--- src/rtl/pf_pkg.sv ---
// Shared types and constants for the instruction prefetch unit.
package pf_pkg;

    localparam int unsigned XLEN      = 16;
    localparam logic [15:0] NOP_INSTR = 16'h0000;
    localparam logic [15:0] PC_STEP   = 16'd2;

    typedef enum logic [1:0] {
        IDLE,
        REQ,
        DISCARD
    } pf_state_t;

    typedef struct packed {
        logic [15:0] instr;
        logic [15:0] pc_plus2;
    } pf_entry_t;

endpackage

--- src/rtl/pf_fifo.sv ---
// Instruction FIFO with a registered head entry; head reads as all-zero when empty.
module pf_fifo
    import pf_pkg::*;
#(
    parameter int unsigned DEPTH = 4
) (
    input  logic                     clk_i,
    input  logic                     rst_n,
    input  logic                     push_i,
    input  logic                     pop_i,
    input  logic                     flush_i,
    input  pf_entry_t                din_i,
    output pf_entry_t                dout_o,
    output logic [$clog2(DEPTH):0]   count_o,
    output logic                     empty_o,
    output logic                     full_o
);

    localparam int unsigned AW = $clog2(DEPTH);
    localparam int unsigned CW = AW + 1;

    pf_entry_t         mem_q [DEPTH];
    logic [AW-1:0]     rd_ptr_q;
    logic [AW-1:0]     wr_ptr_q;
    logic [CW-1:0]     count_q;
    logic [CW-1:0]     count_d;
    pf_entry_t         head_q;
    pf_entry_t         head_d;
    logic              do_push;
    logic              do_pop;

    assign empty_o = (count_q == '0);
    assign full_o  = (count_q == CW'(DEPTH));
    assign do_push = push_i && !full_o;
    assign do_pop  = pop_i && !empty_o;

    // Next head: the entry behind the current head, or the incoming word when it lands on an empty slot.
    always_comb begin
        count_d = count_q;
        head_d  = head_q;
        if (flush_i) begin
            count_d = '0;
            head_d  = '0;
        end else begin
            count_d = count_q + CW'(do_push) - CW'(do_pop);
            if (count_d == '0) begin
                head_d = '0;
            end else if ((count_q == '0) || (do_pop && (count_q == CW'(1)))) begin
                head_d = din_i;
            end else if (do_pop) begin
                head_d = mem_q[rd_ptr_q + AW'(1)];
            end
        end
    end

    always_ff @(posedge clk_i) begin
        if (!rst_n) begin
            rd_ptr_q <= '0;
            wr_ptr_q <= '0;
            count_q  <= '0;
            head_q   <= '0;
        end else begin
            count_q <= count_d;
            head_q  <= head_d;
            if (flush_i) begin
                rd_ptr_q <= '0;
                wr_ptr_q <= '0;
            end else begin
                if (do_push) wr_ptr_q <= wr_ptr_q + AW'(1);
                if (do_pop)  rd_ptr_q <= rd_ptr_q + AW'(1);
            end
        end
    end

    always_ff @(posedge clk_i) begin
        if (!flush_i && do_push) mem_q[wr_ptr_q] <= din_i;
    end

    assign dout_o  = head_q;
    assign count_o = count_q;

endmodule

--- src/rtl/instr_prefetch_unit.sv ---
// Fetch stage: single-outstanding imem request FSM feeding a small FIFO toward IF/ID,
// with stall back-pressure and EX redirect flush.
module instr_prefetch_unit
    import pf_pkg::*;
#(
    parameter int unsigned DEPTH    = 4,
    parameter logic [15:0] RESET_PC = 16'h0000
) (
    input  logic        clk_i,
    input  logic        rst_n,
    input  logic        stall_i,
    input  logic        redirect_i,
    input  logic [15:0] redirect_pc_i,
    output logic        imem_req_o,
    output logic [15:0] imem_addr_o,
    input  logic        imem_ack_i,
    input  logic [15:0] imem_data_i,
    output logic [15:0] instr_o,
    output logic [15:0] pc_plus2_o,
    output logic        instr_valid_o
);

    localparam int unsigned CW = $clog2(DEPTH) + 1;

    pf_state_t     state_q;
    logic [15:0]   fetch_pc_q;
    logic [15:0]   addr_q;
    logic          req_q;

    logic          fifo_push;
    logic          fifo_pop;
    logic          fifo_flush;
    pf_entry_t     fifo_din;
    pf_entry_t     fifo_head;
    logic [CW-1:0] fifo_count;
    logic [CW-1:0] count_next;
    logic          fifo_empty;
    logic          fifo_full;
    logic          outstanding;
    logic [15:0]   pc_inc;
    logic [15:0]   redir_pc;

    assign outstanding = (state_q != IDLE);
    assign pc_inc      = fetch_pc_q + PC_STEP;
    assign redir_pc    = {redirect_pc_i[15:1], 1'b0};
    assign fifo_flush  = redirect_i;
    assign fifo_push   = (state_q == REQ) && imem_ack_i && !redirect_i;
    assign fifo_pop    = !fifo_empty && !stall_i && !redirect_i;
    assign fifo_din    = '{instr: imem_data_i, pc_plus2: pc_inc};
    assign count_next  = fifo_count + CW'(fifo_push) - CW'(fifo_pop);

    pf_fifo #(
        .DEPTH (DEPTH)
    ) u_fifo (
        .clk_i   (clk_i),
        .rst_n   (rst_n),
        .push_i  (fifo_push),
        .pop_i   (fifo_pop),
        .flush_i (fifo_flush),
        .din_i   (fifo_din),
        .dout_o  (fifo_head),
        .count_o (fifo_count),
        .empty_o (fifo_empty),
        .full_o  (fifo_full)
    );

    // Request FSM; req/addr only move on entering REQ so they stay stable until the ack.
    always_ff @(posedge clk_i) begin
        if (!rst_n) begin
            state_q    <= IDLE;
            fetch_pc_q <= RESET_PC;
            req_q      <= 1'b0;
            addr_q     <= RESET_PC;
        end else if (redirect_i) begin
            fetch_pc_q <= redir_pc;
            if (outstanding && !imem_ack_i) begin
                state_q <= DISCARD;
            end else begin
                state_q <= REQ;
                req_q   <= 1'b1;
                addr_q  <= redir_pc;
            end
        end else begin
            case (state_q)
                IDLE: begin
                    if (!fifo_full || fifo_pop) begin
                        state_q <= REQ;
                        req_q   <= 1'b1;
                        addr_q  <= fetch_pc_q;
                    end
                end
                REQ: begin
                    if (imem_ack_i) begin
                        fetch_pc_q <= pc_inc;
                        if (count_next < CW'(DEPTH)) begin
                            addr_q <= pc_inc;
                        end else begin
                            state_q <= IDLE;
                            req_q   <= 1'b0;
                        end
                    end
                end
                DISCARD: begin
                    if (imem_ack_i) begin
                        state_q <= REQ;
                        addr_q  <= fetch_pc_q;
                    end
                end
                default: begin
                    state_q <= IDLE;
                    req_q   <= 1'b0;
                end
            endcase
        end
    end

    assign imem_req_o    = req_q;
    assign imem_addr_o   = addr_q;
    assign instr_valid_o = !fifo_empty;
    assign instr_o       = fifo_empty ? NOP_INSTR : fifo_head.instr;
    assign pc_plus2_o    = fifo_head.pc_plus2;

endmodule

--- config.mk ---
export PLATFORM = ihp-sg13g2
export DESIGN_NAME = instr_prefetch_unit
export DESIGN_NICKNAME = d
export VERILOG_FILES = /design/src/rtl/pf_pkg.sv /design/src/rtl/pf_fifo.sv /design/src/rtl/instr_prefetch_unit.sv
export SDC_FILE = /design/constraint.sdc
export NUM_CORES = 1
export LEC_CHECK = 0
export BUFFER_PORTS_ARGS = -buffer_cell sg13g2_buf_2
export CAP_MARGIN = 20
export CORE_MARGIN = 22
export CORE_UTILIZATION = 35
export CTS_CLUSTER_SIZE = 4
export DETAILED_ROUTE_END_ITERATION = 12
export PLACE_DENSITY_LB_ADDON = 0.08
export SYNTH_ARGS = -nofsm -noshare
export SYNTH_HDL_FRONTEND = slang
export SYNTH_HIERARCHICAL = 1
export SYNTH_SLANG_ARGS = --single-unit
--- constraint.sdc ---
create_clock -name clk_i -period 1.6 [get_ports clk_i]
set_input_delay 0.32 -clock clk_i [delete_from_list [all_inputs] [get_ports clk_i]]
set_output_delay 0.32 -clock clk_i [all_outputs]
set_load 0.02 [all_outputs]
==> flow_metrics.py, run 1 <==
metrics = {
    "logic_synthesis": {
        "synth_mux_area_share_pct": 20.2,
        "synthCells": 932,
        "synth_area_leaders": "dfrbpq_1, mux2_1, nor2_1",
        "yosys_warnings": 4,
        "synth.distinct_cells": 38,
        "syn_avg_cell_area_um2": 20.3,
        "synth_xor_area_share_pct": 3.67,
        "ys_seq_elements": 200,
        "yosys.area.top_type_share_pct": 51.7,
        "yosys.area_share.simple_pct": 13.9,
        "synthFlopType": "dfrbpq_1",
        "yosysTopAreaCell": "dfrbpq_1",
        "ys_seq_area_share_pct": 51.7,
        "synth_compound_area_share_pct": 5.20,
        "synth_area_mm2": 0.0190,
        "synth_comb_area_leader": "multiplexers",
    },
    "critical_path": {
        "crit_fanout": 6,
        "critPathKind": "flip-flop to output pin",
        "cp-end-kind": "output pin",
        "worstPathRequired_ns": 1.28,
        "start_kind": "flip-flop",
        "reg2reg_from": "fetch_pc_q[2]$_SDFFE_PN0P_",
        "cp.arrival_ns": 1.16,
        "startpoint": "u_fifo/count_o[2]$_SDFF_PP0_",
    },
    "die": {
        "core_area_mm2": 0.0536,
        "die_area_mm2": 0.0766,
        "well_tap_count": 0,
        "rows": 61,
        "die_h_um": 277,
        "top_level_ports": 87,
        "initial_utilization_pct": 35.4,
        "die_x_um": 277,
    },
    "pwr": {
        "total_leakage_power_nw": 2000,
        "peakVddDrop_v": 0.00712,
        "powerDensity_mw_per_mm2": 531,
    },
    "sta": {
        "drv_slew": 0,
        "period_share_pct": 92.3,
        "final-hold-violation-count": 0,
        "fanout_violations": 1,
        "worst_hold_slack_ns": 0.165,
        "worst_slew_pin_slew_ns": 0.386,
        "post-route-min-period_ns": 1.48,
        "fin_skew_ns": 0.00946,
        "setup_viol": 0,
        "fmax_mhz": 677,
        "relSlewSlack_pct": 84.6,
        "rsz0062_at_grt": "false",
    },
    "run_status": {
        "failed_checks": "max-fanout violations",
        "status": "finished with violations",
    },
    "global_routing": {
        "antenna_found_initial": 0,
        "grt_pass1_vias": 8185,
        "globalRoute.totalOverflow": 0,
        "grt_max_degree": 17,
        "grt_pass1_wl_mm": 56.0,
        "grt_use_total_pct": 6.33,
    },
    "drt": {
        "drc": 0,
        "dr.pass1.iters": 4,
        "wl_metal3_mm": 17.4,
        "drt-wirelength-per-cell_um": 26.9,
        "dr_total_vias": 7323,
        "wl_metal2_mm": 18.8,
        "ant_nets": 0,
        "highest_layer": "Metal4",
        "vias_per_cell": 5.41,
        "wl_metal4_um": 159,
        "wirelength_mm": 36.4,
        "drt-initial-drc-count": 197,
    },
    "clock_network": {
        "h-tree-depth": 5,
        "clkLatencyLatePin_ns": 0.37,
        "cts_max_path_buffers": 3,
        "path_clk_slew_ns": 0.03,
        "cts_num_sinks": 200,
        "cts_root_buf": "buf_8",
        "cts_tree": "done",
        "cts_inserted_buffers": 49,
        "holdBufCountCts": 0,
    },
    "placed_design": {
        "place_hpwl_mm": 27.5,
        "port_buffers": 84,
        "gp_congestion": 0.510,
        "dp.cells": 1289,
    },
    "hold_path": {
        "worstHoldPathType": "input pin to flip-flop",
        "min_from": "redirect_pc_i[8]",
    },
    "layout": {
        "antenna_cells": 0,
        "multi_input_area_mm2": 0.00817,
        "drive_above_1_share_pct": 15.6,
        "syn2layout_area_growth_pct": 24.2,
        "seq_area_mm2": 0.00980,
        "finalNonFillerCells": 1354,
        "fillerInstances": 3252,
        "final_net_count": 1385,
    },
    "flow_run": {
        "drv_cap": 0,
    },
}
-- placed cells by master, fill, tap and decap left out, drive strengths merged, types with 11 or more instances in the layout --
cell type  netlist  final
inv             15     23
nor2b           22     22
dfrbpq         200    200
tiehi            2    200
a21oi           40     40
buf             77    288
nor2            92     92
nand2           12     12
nor4            42     42
xnor2           37     37
or3             37     37
and2            19     19
mux2           211    211
o21ai           59     59
xor2            11     11
-- worst max-delay path: stages (launching register included) --
cell and delay (ns):
dfrbpq_1 0.20, or3_2 0.19, inv_4 0.05, buf_8 0.09
buf_4 0.11, nor2b_1 0.05, buf_2 0.10
-- what timing repair did --
item,in CTS,in global routing
setup buffers,1,7
setup endpoints to repair,44,50
pin swaps,1,4
resized for setup,7,9
-- path summary, 6_finish.rpt --
path	end	slack [ns]	cells past startpoint
worst max-delay path	instr_o[5]	0.12	6
worst min-delay path	fetch_pc_q[8]$_SDFFE_PN0P_	0.16	3
worst max register to register	fetch_pc_q[14]$_SDFFE_PN0P_	0.14	8
worst min register to register	u_fifo/mem_q[1][13]$_DFFE_PP_	0.31	1
-- cell usage after synthesis, types with 2 or more instances --
cell,count
mux2_1,211
nand3b_1,4
tiehi,2
xor2_1,11
nand2_1,12
nand3_1,8
and4_1,2
buf_8,12
buf_2,13
and3_1,3
nand2b_1,8
nor2b_1,21
xnor2_1,37
inv_1,15
nand2b_2,2
or3_2,2
or2_1,4
nor3_1,8
a221oi_1,3
nand4_1,6
dfrbpq_1,200
a21oi_1,40
buf_1,37
nor4_2,5
nor2_1,91
a22oi_1,3
or3_1,35
or4_1,2
and2_1,19
nor4_1,37
o21ai_1,59
buf_4,14
-- stage by stage --
step	TNS, ns	total power, mW	util (%)	worst slack [ns]	area (µm²)
6_report	0	12.5	44.0	0.123	23600
5_1_grt	0	12.9	44.0	0.000387	23600
4_1_cts	0	12.6	43.8	0.000606	23500
3_5_place_dp	-2.37	8.01	40.8	-0.111	21900
3_3_place_gp	-3.02	8.00	40.8	-0.137	21900
2_1_floorplan	-1.45	7.78	-	-0.0451	20500
-- flip-flops by register name (all words and copies together), names as in the netlist --
name	cells
fetch_pc_q	15
u_fifo/dout_o	32
imem_req_o	1
u_fifo/count_o	3
u_fifo/rd_ptr_q	2
u_fifo/mem_q	128
imem_addr_o	15
u_fifo/wr_ptr_q	2
state_q	2
-- power by group --
group          internal, mW  total (mW)  switching, mW
Combinational         0.326       0.650          0.324
Sequential             7.18        7.29          0.115
Clock                  2.98        4.57           1.58
-- cell families (layout without fill, tap and decap cells) --
logic type                Yosys count  after routing
other                               3            206
DFF                               200            200
muxes                             211            211
and+or+nand+nor                   272            272
buffers and inverters              92            311
AOI/OAI and AO/OA                 106            106
xor gates and xnor gates           48             48
-- routing by layer --
| metal | vias up | global-route usage, % |
|---|---|---|
| Metal1 | 4065 | - |
| Metal2 | 3231 | 14.6 |
| Metal3 | 27 | 11.1 |
| Metal4 | 0 | 0 |
| Metal5 | - | 0 |
-- cell type report --
cell class                 instances  share of cell area (%)
sequential                       200                    41.6
multi-input combinational        637                    34.7
timing repair buffer             239                    10.4
clock buffer                      49                    6.39
tie                              206                    6.35
inverter                          15                   0.370
clock inverter                     8                   0.185
No activity file was read; power rests on OpenSTA's default activity.
==> run 2: changes to the inputs <==
Settings changed: SYNTH_HIERARCHICAL 1 to unset.
==> flow_metrics.py, run 2 <==
metrics = {
    "drt": {
        "drc": 0,
        "wl_metal3_mm": 15.7,
        "wirelength_mm": 34.6,
        "drt-wirelength-per-cell_um": 26.3,
        "dr_total_vias": 7237,
        "wl_metal2_mm": 18.7,
        "vias_per_cell": 5.52,
        "dr.pass1.iters": 4,
        "ant_nets": 0,
        "wl_metal4_um": 161,
        "drt-initial-drc-count": 207,
    },
    "clock_network": {
        "path_clk_slew_ns": 0.03,
        "cts_inserted_buffers": 49,
        "cts_tree": "done",
        "holdBufCountCts": 0,
        "cts_num_sinks": 195,
        "cts_max_path_buffers": 3,
        "h-tree-depth": 5,
        "clkLatencyLatePin_ns": 0.37,
        "cts_root_buf": "buf_8",
    },
    "logic_synthesis": {
        "synthCells": 946,
        "synthFlopType": "dfrbpq_1",
        "synth.distinct_cells": 36,
        "synth_area_leaders": "dfrbpq_1, mux2_1, mux4_1",
        "synth.top_cells.by_count": "dfrbpq_1, mux2_1, o21ai_1",
        "yosysMostFrequentCell": "dfrbpq_1",
        "ys_seq_elements": 195,
        "yosys.area.top_type_share_pct": 51.9,
        "yosysTopAreaCell": "dfrbpq_1",
        "syn_avg_cell_area_um2": 19.5,
        "ys_seq_area_share_pct": 51.9,
        "yosys_warnings": 1,
        "synth_area_mm2": 0.0184,
    },
    "flow_run": {
        "drv_cap": 0,
    },
    "layout": {
        "seq_area_mm2": 0.00956,
        "layout_commonest_cell": "tiehi",
        "final_net_count": 1348,
        "syn2layout_area_growth_pct": 21.1,
        "fillerInstances": 3121,
        "top_register": "u_fifo.mem_q",
        "antenna_cells": 0,
        "finalNonFillerCells": 1312,
        "multi_input_area_mm2": 0.00760,
        "drive_above_1_share_pct": 14.7,
        "mostFrequentLayoutCells": "tiehi, dfrbpq_1, buf_2",
        "largest_reg_flops": 124,
    },
    "run_status": {
        "failed_checks": "max-fanout violations",
        "status": "finished with violations",
    },
    "global_routing": {
        "antenna_found_initial": 0,
        "grt_pass1_wl_mm": 54.2,
        "grt_max_degree": 17,
        "use_metal2_pct": 15.1,
        "gr-max-usage-layer": "Metal2",
        "grt_pass1_vias": 7985,
        "grt_use_total_pct": 6.26,
        "globalRoute.totalOverflow": 0,
        "metal3_usage_pct": 10.4,
        "grt_util_metal4_pct": 0,
    },
    "pwr": {
        "peakVddDrop_v": 0.00626,
        "total_leakage_power_nw": 1970,
        "switching_share_pct": 16.7,
        "power.switching_mw": 2.11,
        "p_clk_share_pct": 35.5,
        "p_int_mw": 10.5,
        "combPwrFrac_pct": 6.9,
        "powerDensity_mw_per_mm2": 568,
        "p_seq_share_pct": 57.6,
    },
    "die": {
        "die_area_mm2": 0.0747,
        "rows": 60,
        "die_h_um": 273,
        "well_tap_count": 0,
        "initial_utilization_pct": 35.5,
        "top_level_ports": 87,
        "die_x_um": 273,
        "core_area_mm2": 0.0519,
    },
    "sta": {
        "relSlewSlack_pct": 87.8,
        "fin_skew_ns": 0.00727,
        "worst_slew_pin_slew_ns": 0.305,
        "drv_slew": 0,
        "period_share_pct": 91.8,
        "setup_viol": 0,
        "rsz0062_at_grt": "true",
        "final-hold-violation-count": 0,
        "post-route-min-period_ns": 1.47,
        "finalWorstSetupSlack_ns": 0.131,
        "fanout_violations": 1,
        "fmax_mhz": 681,
    },
    "critical_path": {
        "critPathKind": "flip-flop to output pin",
        "crit_fanout": 8,
        "r2r_end": "u_fifo.dout_o[15]$_SDFFE_PP0P_",
        "start_kind": "flip-flop",
        "cp-end-kind": "output pin",
        "cp.arrival_ns": 1.15,
        "reg2regPathDepth": 7,
        "reg2reg_from": "fetch_pc_q[6]$_SDFFE_PN0P_",
        "r2r_slack_ns": 0.17,
        "worstPathRequired_ns": 1.28,
    },
    "placed_design": {
        "port_buffers": 83,
        "gp_congestion": 0.478,
        "dp_slack_ns": -0.00403,
        "place_hpwl_mm": 26.6,
        "dp.cells": 1258,
    },
    "hold_path": {
        "whs_path_depth": 3,
        "worstHoldPathType": "input pin to flip-flop",
        "min_from": "redirect_pc_i[2]",
        "holdPathEnd": "fetch_pc_q[2]$_SDFFE_PN0P_",
    },
}
==> run 2: how the worst max path moves through the flow <==
stage / slack, ns / to / from
floorplan: 0.22 / imem_addr_o[10]$_SDFFE_PN0P_ / imem_ack_i
global route: -0.003 / instr_o[8] / u_fifo.count_o[2]$_SDFF_PP0_
CTS: 0.01 / instr_valid_o / u_fifo.count_o[1]$_SDFF_PP0_
global placement: 0.01 / u_fifo.dout_o[5]$_SDFFE_PP0P_ / redirect_i
finish: 0.13 / instr_o[8] / u_fifo.count_o[2]$_SDFF_PP0_
detailed placement: -0.004 / u_fifo.dout_o[15]$_SDFFE_PP0P_ / redirect_i
==> run 2: timing repair <==
item                                    CTS  global route
pin swaps                                 0             2
setup buffers                             0             2
resized for setup                         4             6
endpoints found under the setup margin   17            30
==> run 2: layout make-up <==
cell class,count,share of cell area [%]
Clock inverter,3,0.0732
Timing Repair Buffer,227,9.30
Clock buffer,49,6.74
Inverter,21,0.529
Multi-Input combinational cell,620,34.1
Sequential cell,195,42.9
Tie cell,197,6.41
==> run 2: cells by family after synthesis <==
family,Yosys count,share of synthesized area [%]
simple gates,288,13.4
flops,195,51.9
compound gates,164,8.76
buf+inv,129,6.79
mux,125,15.7
xor+xnor,43,3.39
other cells,2,0.0788
==> run 2: metal layers <==
| layer | part of all wire, % | vias up |
|---|---|---|
| Metal5 | 0 | - |
| Metal4 | 0.47 | 0 |
| Metal3 | 45 | 38 |
| Metal2 | 54 | 3194 |
| Metal1 | - | 4005 |
==> run 2: worst max-delay path, cell delays in order (launching register included) <==
cell	delay [ns]
dfrbpq_2	0.23
nor3_1	0.12
buf_2	0.14
buf_2	0.14
nor2b_1	0.05
buf_2	0.10
==> run 2: power by group through the flow <==
stage	Combinational [mW]	Clock, mW	Sequential [mW]
2_1_floorplan	0.663	0	7.31
3_3_place_gp	0.872	0	7.35
3_5_place_dp	0.873	0	7.36
4_1_cts	0.880	4.61	7.30
5_1_grt	0.984	4.81	7.33
6_report	0.872	4.49	7.29
==> run 2: stage by stage <==
stage	instance area, µm²	setup TNS (ns)	hold slack (ns)	power, mW	util, %
after floorplan	19800	0	0.262	7.97	-
after global placement	20700	0	0.272	8.22	39.9
after detailed placement	20700	-0.00403	0.276	8.23	39.9
after CTS	22300	0	0.122	12.8	42.9
after global routing	22300	-0.00341	0.130	13.1	42.9
final	22300	0	0.162	12.7	42.9
==> run 3: changes to the inputs <==
Settings changed: SLEW_MARGIN set to 5.
Clock period 1.6 ns to 1.4 ns, I/O delays scaled along.
==> flow_metrics.py, run 3 (synthesis results as in run 2) <==
metrics = {
    "run_status": {
        "status": "finished with violations",
        "failed_checks": "max-fanout violations",
    },
    "drt": {
        "drt-wirelength-per-cell_um": 25.6,
        "ant_nets": 0,
        "drc": 0,
        "dr.pass1.iters": 4,
        "wirelength_mm": 35.0,
        "dr_total_vias": 7335,
        "vias_per_cell": 5.36,
        "drt-initial-drc-count": 259,
    },
    "clock_network": {
        "cts_max_path_buffers": 3,
        "h-tree-depth": 5,
        "clkLatencyLatePin_ns": 0.38,
        "cts_root_buf": "buf_8",
        "cts_tree": "done",
        "cts_inserted_buffers": 49,
        "holdBufCountCts": 0,
        "cts_num_sinks": 195,
        "path_clk_slew_ns": 0.03,
    },
    "critical_path": {
        "worstPathRequired_ns": 1.12,
        "reg2regPathDepth": 9,
        "reg2reg_from": "u_fifo.count_o[0]$_SDFF_PP0_",
        "crit_fanout": 5,
        "r2r_end": "imem_addr_o[6]$_SDFFE_PN0P_",
        "critPathKind": "flip-flop to output pin",
        "cp-end-kind": "output pin",
        "start_kind": "flip-flop",
        "r2r_slack_ns": 0.07,
        "cp.arrival_ns": 1.07,
    },
    "pwr": {
        "p_int_mw": 12.1,
        "powerDensity_mw_per_mm2": 624,
        "total_leakage_power_nw": 1920,
        "p_clk_share_pct": 35.4,
        "power.switching_mw": 2.47,
        "combPwrFrac_pct": 7.6,
        "p_seq_share_pct": 57.0,
        "peakVddDrop_v": 0.0176,
        "switching_share_pct": 16.9,
    },
    "die": {
        "top_level_ports": 87,
        "rows": 60,
        "die_h_um": 273,
        "die_area_mm2": 0.0747,
        "well_tap_count": 0,
        "core_area_mm2": 0.0519,
        "initial_utilization_pct": 35.5,
        "die_x_um": 273,
    },
    "placed_design": {
        "port_buffers": 83,
        "dp_slack_ns": -0.175,
        "gp_congestion": 0.476,
        "place_hpwl_mm": 27.3,
        "place_area_mm2": 0.0214,
    },
    "hold_path": {
        "whs_path_depth": 2,
        "min_from": "imem_data_i[10]",
        "worstHoldPathType": "input pin to flip-flop",
        "holdPathEnd": "u_fifo.mem_q[0][26]$_DFFE_PP_",
    },
    "sta": {
        "setup_viol": 0,
        "finalWorstSetupSlack_ns": 0.0456,
        "worst_slew_pin_slew_ns": 0.229,
        "fmax_mhz": 738,
        "rsz0062_at_grt": "true",
        "period_share_pct": 96.7,
        "final-hold-violation-count": 0,
        "drv_slew": 0,
        "fanout_violations": 1,
        "setup_tns_ns": 0,
        "relSlewSlack_pct": 90.9,
        "fin_skew_ns": 0.0232,
        "post-route-min-period_ns": 1.35,
    },
    "global_routing": {
        "grt_pass1_wl_mm": 53.8,
        "grt_use_total_pct": 6.23,
        "globalRoute.totalOverflow": 0,
        "grt_pass1_vias": 8045,
        "antenna_found_initial": 0,
        "grt_max_degree": 17,
    },
    "layout": {
        "layout_commonest_cell": "tiehi",
        "drive_above_1_share_pct": 18.0,
        "largest_reg_flops": 124,
        "mostFrequentLayoutCells": "tiehi, dfrbpq_1, buf_2",
        "fillerInstances": 3121,
        "antenna_cells": 0,
        "syn2layout_area_growth_pct": 27.0,
        "design_area_mm2": 0.0234,
        "top_register": "u_fifo.mem_q",
        "final_net_count": 1405,
        "final_util_pct": 45.1,
    },
    "flow_run": {
        "drv_cap": 0,
    },
}
[run 3: changes by cell type in the layout (fill, tap and decap cells not counted), moves of 2 or more]
| cell | change |
|---|---|
| buf_2 | +4 |
| nor4_1 | -3 |
| buf_1 | +19 |
| buf_8 | +24 |
| nor2_2 | +2 |
| nor2b_1 | -7 |
| nor2b_2 | +7 |
| buf_16 | +4 |
| buf_4 | +6 |
| nor2_1 | -2 |
| nor4_2 | +3 |
[run 3: layer usage]
metal	global-route usage, %	wire length, µm	vias to the layer above
Metal1	-	-	4122
Metal2	15.0	19300	3190
Metal3	10.4	15500	23
Metal4	0	174	0
Metal5	0	0	-
[run 3: worst max-delay path by stage]
stage | from | end | depth (start not counted)
floorplan | imem_ack_i | imem_addr_o[10]$_SDFFE_PN0P_ | 8
global placement | imem_ack_i | u_fifo.mem_q[0][26]$_DFFE_PP_ | 7
detailed placement | imem_ack_i | u_fifo.mem_q[0][25]$_DFFE_PP_ | 7
CTS | u_fifo.count_o[0]$_SDFF_PP0_ | instr_valid_o | 5
global route | u_fifo.count_o[0]$_SDFF_PP0_ | instr_o[9] | 6
finish | u_fifo.count_o[0]$_SDFF_PP0_ | instr_o[9] | 6
[run 3: final cells by class]
| cell class | instances | area (µm²) | share of cell area [%] |
|---|---|---|---|
| inverter | 21 | 122 | 0.520 |
| sequential | 195 | 9560 | 40.9 |
| clock buffer | 49 | 1500 | 6.43 |
| multi-input combinational | 620 | 7680 | 32.8 |
| timing repair buffer | 284 | 3080 | 13.2 |
| tie | 197 | 1430 | 6.11 |
| clock inverter | 3 | 16.3 | 0.0698 |
[run 3: stage by stage]
step / total power, mW / instances / hold slack [ns]
2_1_floorplan: 9.11 / 1141 / 0.262
3_3_place_gp: 9.46 / 1303 / 0.272
3_5_place_dp: 9.47 / 1303 / 0.275
4_1_cts: 14.7 / 1357 / 0.0956
5_1_grt: 15.2 / 1369 / 0.0292
6_report: 14.6 / 1369 / 0.127
[run 3: repair_timing]
item / CTS / global route
pin swaps: 0 / 7
gates resized for setup: 14 / 31
setup buffers: 3 / 12
endpoints found under the setup margin: 47 / 94
[run 3: critical path, cell delays in order, from the launching register on]
cell,delay [ns]
dfrbpq_2,0.20
buf_8,0.08
nor3_2,0.09
buf_8,0.13
buf_16,0.08
nor2b_1,0.03
buf_2,0.10
[run 3: power groups by stage]
stage	clock network (mW)	registers, mW	logic (mW)
final	5.17	8.32	1.11
after global routing	5.56	8.36	1.24
after CTS	5.29	8.33	1.09
after detailed placement	0	8.40	1.07
after global placement	0	8.39	1.07
after floorplan	0	8.35	0.758
